<file path="src/rtl/fft_pkg.sv">
// Shared types and limits for the radix-2 butterfly sequencer.
package fft_pkg;

   typedef enum logic [3:0] {
      LD_REA  = 4'd0,
      LD_IMA  = 4'd1,
      LD_REB  = 4'd2,
      LD_IMB  = 4'd3,
      LD_REW  = 4'd4,
      LD_IMW  = 4'd5,
      MUL     = 4'd6,
      CAL     = 4'd7,
      DSP_REY = 4'd8,
      DSP_IMY = 4'd9,
      DSP_REZ = 4'd10,
      DSP_IMZ = 4'd11
   } bfly_state_t;

   localparam int BFLY_N_OPERANDS     = 6;
   localparam int BFLY_MUL_CYCLES_MAX = 15;

endpackage

</file>
<file path="src/rtl/fft_press_detect.sv">
// Turns the push-button level into a one-cycle press pulse.
// FFT_READY_SYNC_EN adds a two-flop synchronizer ahead of the edge detector.
module fft_press_detect (
   input  logic Clock,
   input  logic nReset,
   input  logic ReadyIn,
   output logic press
);

   logic ready_s;
   logic prev_q, prev_d;
   logic press_q, press_d;

`ifdef FFT_READY_SYNC_EN
   logic sync1_q, sync2_q;

   // Synchronizer flops; reset high so a held button looks already pressed.
   always_ff @(posedge Clock or negedge nReset) begin
      if (!nReset) begin
         sync1_q <= 1'b1;
         sync2_q <= 1'b1;
      end else begin
         sync1_q <= ReadyIn;
         sync2_q <= sync1_q;
      end
   end

   assign ready_s = sync2_q;
`else
   assign ready_s = ReadyIn;
`endif

   // Rising-edge detection on the (optionally synchronized) level.
   always_comb begin
      prev_d  = ready_s;
      press_d = ready_s & ~prev_q;
   end

   // History resets to 1 so a button held through reset is not a press.
   always_ff @(posedge Clock or negedge nReset) begin
      if (!nReset) begin
         prev_q  <= 1'b1;
         press_q <= 1'b0;
      end else begin
         prev_q  <= prev_d;
         press_q <= press_d;
      end
   end

   assign press = press_q;

endmodule

</file>
<file path="src/rtl/fft_bfly_sequencer.sv">
// Butterfly control sequencer: six operand loads, multiply, add/sub, four result displays.
// Build option FFT_READY_SYNC_EN synchronizes ReadyIn inside fft_press_detect.
module fft_bfly_sequencer
   import fft_pkg::*;
#(
   parameter int MUL_CYCLES = 2
) (
   input  logic       Clock,
   input  logic       nReset,
   input  logic       ReadyIn,
   output logic       load_Rea,
   output logic       load_Ima,
   output logic       load_Reb,
   output logic       load_Imb,
   output logic       load_Rew,
   output logic       load_Imw,
   output logic       mul_en,
   output logic       cal_en,
   output logic       display_Rey,
   output logic       display_Imy,
   output logic       display_Rez,
   output logic       display_Imz,
   output logic       busy,
   output logic [3:0] phase
);

   localparam int MUL_CLAMPED = (MUL_CYCLES > BFLY_MUL_CYCLES_MAX) ? BFLY_MUL_CYCLES_MAX :
                                ((MUL_CYCLES < 1) ? 1 : MUL_CYCLES);
   localparam logic [3:0] MUL_LOAD = 4'(MUL_CLAMPED);

   logic                       press_s;
   logic [BFLY_N_OPERANDS-1:0] load_s;
   bfly_state_t                state_q, state_d;
   logic [3:0]                 cnt_q, cnt_d;
   logic                       mul_en_q, mul_en_d;
   logic                       cal_en_q, cal_en_d;
   logic                       busy_q, busy_d;
   logic [3:0]                 disp_q, disp_d;
   logic [3:0]                 phase_q, phase_d;

   fft_press_detect u_press (
      .Clock   (Clock),
      .nReset  (nReset),
      .ReadyIn (ReadyIn),
      .press   (press_s)
   );

   // Next-state and multiply counter; presses outside LD/DSP states are dropped.
   always_comb begin
      state_d = state_q;
      cnt_d   = cnt_q;
      case (state_q)
         LD_REA, LD_IMA, LD_REB, LD_IMB, LD_REW, DSP_REY, DSP_IMY, DSP_REZ: begin
            if (press_s) state_d = bfly_state_t'(state_q + 4'd1);
            else         state_d = state_q;
         end
         LD_IMW: begin
            if (press_s) begin
               state_d = MUL;
               cnt_d   = MUL_LOAD;
            end else begin
               state_d = state_q;
            end
         end
         MUL: begin
            if (cnt_q == 4'd1) state_d = CAL;
            else               cnt_d   = cnt_q - 4'd1;
         end
         CAL:     state_d = DSP_REY;
         DSP_IMZ: begin
            if (press_s) state_d = LD_REA;
            else         state_d = state_q;
         end
         default: state_d = LD_REA;
      endcase
   end

   // Level outputs are decoded from the next state so they leave a flop.
   always_comb begin
      mul_en_d = (state_d == MUL);
      cal_en_d = (state_d == CAL);
      busy_d   = mul_en_d | cal_en_d;
      phase_d  = state_d;
      case (state_d)
         DSP_REY: disp_d = 4'b0001;
         DSP_IMY: disp_d = 4'b0010;
         DSP_REZ: disp_d = 4'b0100;
         DSP_IMZ: disp_d = 4'b1000;
         default: disp_d = 4'b0000;
      endcase
   end

   // Load strobes: one per press, only in the matching operand state.
   always_comb begin
      load_s = {BFLY_N_OPERANDS{1'b0}};
      case (state_q)
         LD_REA, LD_IMA, LD_REB, LD_IMB, LD_REW, LD_IMW: begin
            if (press_s) load_s = 6'b000001 << state_q;
            else         load_s = {BFLY_N_OPERANDS{1'b0}};
         end
         default: load_s = {BFLY_N_OPERANDS{1'b0}};
      endcase
   end

   // State, counter and registered outputs.
   always_ff @(posedge Clock or negedge nReset) begin
      if (!nReset) begin
         state_q  <= LD_REA;
         cnt_q    <= 4'd0;
         mul_en_q <= 1'b0;
         cal_en_q <= 1'b0;
         busy_q   <= 1'b0;
         disp_q   <= 4'b0000;
         phase_q  <= 4'd0;
      end else begin
         state_q  <= state_d;
         cnt_q    <= cnt_d;
         mul_en_q <= mul_en_d;
         cal_en_q <= cal_en_d;
         busy_q   <= busy_d;
         disp_q   <= disp_d;
         phase_q  <= phase_d;
      end
   end

   assign load_Rea    = load_s[0];
   assign load_Ima    = load_s[1];
   assign load_Reb    = load_s[2];
   assign load_Imb    = load_s[3];
   assign load_Rew    = load_s[4];
   assign load_Imw    = load_s[5];
   assign mul_en      = mul_en_q;
   assign cal_en      = cal_en_q;
   assign busy        = busy_q;
   assign display_Rey = disp_q[0];
   assign display_Imy = disp_q[1];
   assign display_Rez = disp_q[2];
   assign display_Imz = disp_q[3];
   assign phase       = phase_q;

endmodule

</file>
<file path="config.mk">
export PLATFORM = ihp-sg13g2
export DESIGN_NAME = fft_bfly_sequencer
export DESIGN_NICKNAME = d
export VERILOG_FILES = /design/src/rtl/fft_pkg.sv /design/src/rtl/fft_press_detect.sv /design/src/rtl/fft_bfly_sequencer.sv
export SDC_FILE = /design/constraint.sdc
export NUM_CORES = 1
export LEC_CHECK = 0
export BUFFER_PORTS_ARGS = -buffer_cell sg13g2_buf_2
export CORE_MARGIN = 25
export CORE_UTILIZATION = 27
export CTS_BUF_LIST = sg13g2_buf_8
export DETAILED_ROUTE_END_ITERATION = 8
export MAX_ROUTING_LAYER = Metal4
export SYNTH_ARGS = -nofsm -noshare
export SYNTH_HDL_FRONTEND = slang
export SYNTH_SLANG_ARGS = --single-unit
</file>
<file path="constraint.sdc">
create_clock -name Clock -period 1 [get_ports Clock]
set_clock_uncertainty 0.05 [all_clocks]
set_input_delay 0.1 -clock Clock [delete_from_list [all_inputs] [get_ports Clock]]
set_output_delay 0.1 -clock Clock [all_outputs]
set_load 0.01 [all_outputs]
</file>
==> results_dict.tcl, run 1 <==
set metrics [dict create \
    drt-metal2-wl_um 1770 \
    ys_types 23 \
    tapCellCount 0 \
    die_area_sq_um 15200 \
    endpoint_kind "output pin" \
    wl_metal4_um 29 \
    ant_nets 0 \
    vias 683 \
    synth.top_cell.area_share_pct 57.3 \
    cts_hold_buf 0 \
    drc 0 \
    worst_hold_slack_ns 0.0229 \
    fin_area_sq_um 1910 \
    cap_violations 0 \
    critPathLaunchType "flip-flop" \
    synth.area.top_cells "dfrbpq_1, o21ai_1, nand2_1" \
    die_h_um 123 \
    power_density_nw_per_um2 1320 \
    synthesis.nets 87 \
    synth.area.mux_share_pct 0 \
    fin_crit_sh_pct 98.9 \
    status "finished clean" \
    grt_pass1_vias 688 \
    cts_sinks 17 \
    drv_fanout 0 \
    worstPathArrival_ns 0.84 \
    syn_avg_cell_area_sq_um 17.3 \
    grt_pass1_wl_um 4410 \
    place_congestion 0.561 \
    fmax_ghz 1.01 \
    synth-simple-area-share_pct 24.1 \
    viasPerCell 5.55 \
    yosysSeqAreaShare_pct 57.3 \
    drive_above_1_share_pct 33.3 \
    cts_tree "done" \
    power_uw 2530 \
    worst_ep_required_time_ns 0.85 \
    worst_slew_pin_slew_ns 0.217 \
    drt_iter0_drc 64 \
    core-area_sq_um 5210 \
    grt_usage_pct 3.75 \
    finalCriticalPeriod_ns 0.989 \
    cts_max_path_buffers 2 \
    synthesis.area_sq_um 1450 \
    drt_first_pass_iters 4 \
    rsz0062_at_grt "yes" \
    p_leak_uw 0.217 \
    peakVddDrop_v 0.00500 \
    cpPeakStageDelay_ns 0.20 \
    routed_wl_um 2890 \
    syn_to_final_growth_pct 31.6 \
    htreeDepth 2 \
    clk_pin_slew_ns 0.02 \
    rows 19 \
    antenna_cells 0 \
    fin_nets 125 \
    synth_top_area_cell "dfrbpq_1" \
    grt_max_degree 9 \
    ys.flop_type "dfrbpq_1" \
    final_max_slew_viol_count 0 \
    syn_inst 84 \
    hold_viol 0 \
    synth_xor_area_share_pct 2.00 \
    synth_comb_area_leader "simple AND/OR/NAND/NOR gates" \
    drt-wirelength-per-cell_um 23.5 \
    clockRootBuffer "buf_8" \
    dpl.hpwl_um 2140 \
    fp.dieW_um 123 \
    wl_metal3_um 1090 \
    antenna_found_initial 0 \
    grt-ovfl-total 0 \
    path_cells "buf_8 > nand2b_2 > nor4_2 > buf_2" \
    clock_latency_ns 0.14 \
    critPathKind "flip-flop to output pin" \
    io_buffers 19 \
    synth_compound_area_share_pct 9.99 \
    placed_cell_area_sq_um 1650 \
    cts_made_buffers 5 \
    io_pins 20 \
    cp_max_fo 6 \
    min_path_type "primary input to flip-flop" \
    ys_warn_count 1 \
    crit_slowest_cell "dfrbpq_2" \
    floorplan.initialDensity_pct 27.9 \
    setup_violations 0 \
    relSlewSlack_pct 91.3 \
    ys_seq_elements 17 \
]
-- cell families (layout without fill, tap and decap cells) --
logic type,after synthesis,after routing
and+or+nand+nor,39,39
DFF,17,17
AOI/OAI and AO/OA,15,15
xor gates and xnor gates,2,2
buffers and inverters,11,50
-- where the power goes --
part | switching [uW] | total, uW | internal [uW]
clock | 190 | 566 | 376
combinational | 348 | 691 | 342
sequential | 100 | 1270 | 1170
total | 638 | 2530 | 1890
-- cell usage in the layout, fill, tap and decap left out, types with 4 or more instances in the layout --
cell type  count
a21oi_1        5
buf_1         11
dfrbpq_1      13
dfrbpq_2       4
buf_8          7
buf_2         22
nand2_1        7
nor3_1         4
o21ai_1        8
inv_1          8
nor2_1         5
nand2b_1       4
-- cells in the mapped netlist, drive strengths merged (2+ instances only) --
| master | number |
|---|---|
| o21ai | 8 |
| xnor2 | 2 |
| nand4 | 3 |
| buf | 5 |
| nor2b | 3 |
| inv | 6 |
| nand3 | 3 |
| a21oi | 5 |
| nand2b | 6 |
| nor3 | 5 |
| nor2 | 6 |
| nor4 | 3 |
| nand2 | 7 |
| dfrbpq | 17 |
-- metrics by stage --
step	worst slack, ns	setup TNS (ns)	util [%]	std cells
6_report	0.0105	0	36.7	123
5_1_grt	-0.0352	-0.0395	36.7	123
4_1_cts	0.000665	0	36.0	121
3_5_place_dp	0.0340	0	31.7	110
3_3_place_gp	0.0969	0	31.7	110
2_1_floorplan	0.105	0	-	84
-- worst paths after layout --
kind,startpoint,endpoint,slack (ns),cells past startpoint
setup / recovery,phase[0],load_Rew,0.01,4
min in group asynchronous,nReset,mul_en,0.10,1
setup reg to reg,phase[0],cnt_q[2],0.04,6
max in group asynchronous,nReset,disp_q[1],0.52,2
hold reg to reg,u_press.prev_q,u_press.press,0.21,1
hold / removal,ReadyIn,u_press.prev_q,0.02,2
-- layout make-up --
class / instances / area (sq um)
clock buffer: 5 / 118
clock inverter: 3 / 16.3
fill: 337 / 3290
inverter: 6 / 34.5
multi-input combinational: 56 / 562
sequential: 17 / 840
timing repair buffer: 36 / 341
-- sequential cells by signal, summed over array words and instances, names as in the netlist --
register	count
busy	1
cal_en	1
cnt_q	4
disp_q	4
mul_en	1
phase	4
u_press.press	1
u_press.prev_q	1
-- per-layer routing --
metal / vias to the layer above / GRT usage (%) / part of all wire, %
Metal1: 373 / - / -
Metal2: 304 / 7.60 / 61
Metal3: 6 / 3.67 / 38
Metal4: 0 / 0 / 1.0
Metal5: - / - / 0
-- critical path: cells and delay by family (launching register included) --
kind / cells / cell delay [ns]
buf+inv: 2 / 0.22
flops: 1 / 0.20
simple gates: 2 / 0.29
-- timing repair --
action	4_1_cts	5_1_grt
endpoints found under the hold margin	0	0
setup endpoints to repair	5	11
setup buffers	3	2
pin swaps	2	3
gates resized for setup	11	8
Note: power is estimated with default switching activity, not from simulation.
==> run 2, diff against run 1 <==
CORE_ASPECT_RATIO = 1.1   (was not set)
==> run 2 against run 1 <==
Routed wire length shrank 7.7%; largest power group unchanged; die area is essentially flat; fmax grew 5.5%; highest routed layer unchanged; worst setup slack gained 0.052 ns; non-clock buffer count shrank 6; power shrank 4.2%; count of clock-buffer cells in the layout is the same; register-to-register slack gained 0.04 ns.
==> results_dict.tcl, run 2 (same netlist as run 1, synthesis figures left out) <==
set metrics [dict create \
    peakVddDrop_v 0.00765 \
    grt_pass1_vias 627 \
    grt_usage_pct 3.37 \
    rsz0062_at_grt "yes" \
    antenna_found_initial 0 \
    status "finished clean" \
    cts_sinks 17 \
    critPathLaunchType "flip-flop" \
    grt-ovfl-total 0 \
    final_cell_mix "buf_2, dfrbpq_1, inv_1, o21ai_1, buf_1" \
    worstPathArrival_ns 0.79 \
    htreeDepth 2 \
    fp.dieW_um 120 \
    rows 19 \
    io_pins 20 \
    grt_pass1_wl_um 3990 \
    place_congestion 0.594 \
    fin_area_sq_um 1810 \
    die_h_um 127 \
    placed_cell_area_sq_um 1630 \
    r2r_slack_ns 0.08 \
    fmax_ghz 1.07 \
    power_density_nw_per_um2 1340 \
    antenna_cells 0 \
    worst_ep_required_time_ns 0.85 \
    relSlewSlack_pct 91.2 \
    clk_pin_slew_ns 0.03 \
    io_buffers 19 \
    fin_crit_sh_pct 93.8 \
    cts_tree "done" \
    cp_max_fo 8 \
    drv_fanout 0 \
    hp-start "ReadyIn" \
    drc 0 \
    p_leak_uw 0.205 \
    syn_to_final_growth_pct 24.8 \
    clock_latency_ns 0.14 \
    topRoutingLayerUsed "Metal4" \
    drt_iter0_drc 41 \
    final_max_slew_viol_count 0 \
    tapCellCount 0 \
    holdPathStages 2 \
    ant_nets 0 \
    cts_max_path_buffers 2 \
    vias 691 \
    drt-wirelength-per-cell_um 22.8 \
    wl_metal3_um 983 \
    cap_violations 0 \
    drt_first_pass_iters 4 \
    critPathKind "flip-flop to output pin" \
    worst_slew_pin_slew_ns 0.220 \
    clockRootBuffer "buf_8" \
    cts_made_buffers 5 \
    grt_max_degree 9 \
    core-area_sq_um 4960 \
    drive_above_1_share_pct 31.6 \
    dpl.hpwl_um 2050 \
    final_common_cell "buf_2" \
    finalCriticalPeriod_ns 0.938 \
    die_area_sq_um 15200 \
    fin_setup_tns_ns 0 \
    fin_nets 119 \
    hold_end "u_press.prev_q" \
    setup_violations 0 \
    hold_viol 0 \
    r2r_cells 4 \
    viasPerCell 5.91 \
    reg2reg_to "cnt_q[2]" \
    routed_wl_um 2670 \
    floorplan.initialDensity_pct 29.3 \
    endpoint_kind "output pin" \
    timing.rr.start "phase[0]" \
    drt-metal2-wl_um 1590 \
    wl_metal4_um 96 \
    min_path_type "primary input to flip-flop" \
]
-- run 2: worst max-delay path: stages (launching register included) --
cell      delay (ns)
dfrbpq_2        0.22
buf_2           0.13
nor4_1          0.18
buf_2           0.13
-- run 2: worst max path at each step --
stage	start	end	cells past startpoint	slack (ns)
2_1_floorplan	phase[2]	cnt_q[2]	5	0.11
3_3_place_gp	phase[0]	cnt_q[0]	4	0.1
3_5_place_dp	phase[0]	load_Ima	4	0.07
4_1_cts	u_press.press	load_Ima	4	0.009
5_1_grt	phase[1]	load_Imw	4	-0.01
6_report	phase[1]	load_Rew	3	0.06
-- run 2: cell type report --
type	instances	area [sq um]
clock buffer	5	118
clock inverter	3	16.3
fill	328	3150
inverter	6	34.5
multi-input combinational	56	546
sequential	17	840
timing repair buffer	30	259
-- run 2: stage by stage --
stage	worst slack, ns	utilization (%)	cells	power [uW]	hold slack, ns
final	0.0625	36.5	117	2420	0.0260
after global routing	-0.0116	36.5	117	2540	0.0257
after CTS	0.00901	35.9	115	2420	0.0227
after detailed placement	0.0653	32.8	107	1830	0.169
after global placement	0.0981	32.8	107	1810	0.166
after floorplan	0.105	-	84	1640	0.101
-- run 2: what timing repair did --
item                                    CTS  global route
endpoints found under the setup margin    5             7
hold buffers                              0             0
pin swaps                                 0             1
resized for setup                         6             6
setup buffers                             0             2
-- run 2: metal layers --
layer	vias to the layer above	track usage (%)
Metal5	-	-
Metal4	0	0
Metal3	20	3.17
Metal2	305	7.01
Metal1	366	-
-- run 2: where the power goes --
part | internal [uW] | total, uW | switching [uW]
clock network | 376 | 560 | 183
registers | 1170 | 1280 | 109
logic | 269 | 582 | 313
total | 1820 | 2420 | 606
==> run 3, diff against run 2 <==
CORE_MARGIN = 20   (was 25)
==> run 3 against run 2 <==
Combinational power rose by 9.1%; worst setup slack improved by 0.012 ns; routed wire length fell by 2.1%; die area fell by 16%; critical path depth rose by 1; non-clock buffer count rose by 4; power rose by 1.9%; critical endpoint is now load_Rea.
==> results_dict.tcl, run 3 (same netlist as run 1, synthesis figures left out) <==
set metrics [dict create \
    viasPerCell 5.62 \
    p_leak_uw 0.203 \
    io_buffers 19 \
    dpl.hpwl_um 2060 \
    setup_violations 0 \
    p_switching_uw 609 \
    status "finished clean" \
    drt_iter0_drc 46 \
    antenna_cells 0 \
    final_max_slew_viol_count 0 \
    fin_crit_sh_pct 92.6 \
    hold_viol 0 \
    p_sw_share_pct 24.7 \
    cts_tree "done" \
    die_h_um 117 \
    vias 680 \
    seq_area_sq_um 838 \
    cts_sinks 17 \
    rows 19 \
    grt_pass1_wl_um 3920 \
    grt_usage_pct 3.92 \
    critPathLaunchType "flip-flop" \
    r2r_slack_ns 0.11 \
    multi_input_area_sq_um 548 \
    p_int_uw 1860 \
    io_pins 20 \
    htreeDepth 2 \
    fmax_ghz 1.08 \
    endpoint_kind "output pin" \
    peakVddDrop_v 0.00542 \
    power_density_nw_per_um2 1330 \
    drt_first_pass_iters 4 \
    drc 0 \
    place_congestion 0.587 \
    clockRootBuffer "buf_8" \
    worst_ep_required_time_ns 0.85 \
    core-area_sq_um 5000 \
    min_path_type "primary input to flip-flop" \
    cts_max_path_buffers 2 \
    cts_made_buffers 5 \
    seqPwrFrac_pct 51.6 \
    fp.dieW_um 110 \
    ant_nets 0 \
    drt-wirelength-per-cell_um 21.6 \
    fin_setup_tns_ns 0 \
    fill_cells 341 \
    stdcell_count 121 \
    finalCriticalPeriod_ns 0.926 \
    tapCellCount 0 \
    drive_above_1_share_pct 28.1 \
    grt_max_degree 8 \
    drv_fanout 0 \
    critPathKind "flip-flop to output pin" \
    final_common_cell "buf_2" \
    cts_hold_buf 0 \
    worst_slew_pin_slew_ns 0.169 \
    fin_nets 123 \
    floorplan.initialDensity_pct 29.1 \
    syn_to_final_growth_pct 27.6 \
    routed_wl_um 2610 \
    clk_pin_slew_ns 0.02 \
    clock_latency_ns 0.14 \
    cp_max_fo 5 \
    clkPwrFrac_pct 22.7 \
    grt_pass1_vias 650 \
    worstPathArrival_ns 0.78 \
    cap_violations 0 \
    antenna_found_initial 0 \
    final_cell_mix "buf_2, dfrbpq_1, buf_1, inv_1, o21ai_1" \
    relSlewSlack_pct 93.3 \
    die_area_sq_um 12900 \
    dp.cells 111 \
    comb_power_share_pct 25.7 \
    grt-ovfl-total 0 \
    rsz0062_at_grt "no" \
]
-- run 3: per-stage QoR --
stage / cell area [sq um] / hold slack, ns / util (%) / setup WS [ns] / total power, uW
6_report: 1850 / 0.0260 / 37.1 / 0.0742 / 2470
5_1_grt: 1850 / 0.0228 / 37.1 / 0.00853 / 2580
4_1_cts: 1810 / 0.0229 / 36.2 / 0.00000777 / 2420
3_5_place_dp: 1660 / 0.174 / 33.1 / 0.0919 / 1840
3_3_place_gp: 1660 / 0.166 / 33.1 / 0.0900 / 1830
2_1_floorplan: 1450 / 0.101 / - / 0.105 / 1640
-- run 3: layout make-up --
class | instances | share of cell area (%)
Sequential cell | 17 | 45.2
Multi-Input combinational cell | 56 | 29.5
Timing Repair Buffer | 34 | 16.1
Clock buffer | 5 | 6.36
Inverter | 6 | 1.86
Clock inverter | 3 | 0.881
-- run 3: path summary, 6_finish.rpt --
path                           startpoint  depth (start not counted)             end
setup / recovery                 phase[0]                          4        load_Rea
hold / removal                    ReadyIn                          2  u_press.prev_q
setup reg to reg                 phase[2]                          5        cnt_q[2]
hold reg to reg            u_press.prev_q                          1   u_press.press
max in group asynchronous          nReset                          2        phase[0]
min in group asynchronous          nReset                          1       disp_q[1]
-- run 3: power groups by stage --
stage | Sequential [uW] | Clock, uW | Combinational, uW
floorplan | 1260 | 0 | 376
global placement | 1260 | 0 | 573
detailed placement | 1260 | 0 | 581
CTS | 1260 | 573 | 591
global route | 1290 | 594 | 696
finish | 1270 | 560 | 635
-- run 3: routing by layer --
| metal | routed length, um | track usage, % |
|---|---|---|
| Metal5 | 0 | - |
| Metal4 | 40 | 0 |
| Metal3 | 1030 | 3.88 |
| Metal2 | 1540 | 7.90 |
-- run 3: timing repair --
action | CTS | global route
pin swaps | 0 | 1
setup endpoints to repair | 1 | 8
resized for setup | 1 | 9
setup buffers | 1 | 1
-- run 3: critical path: stages, from the launching register on --
cell      delay [ns]
dfrbpq_2        0.20
buf_8           0.09
nand2b_2        0.11
nor4_1          0.11
buf_2           0.12
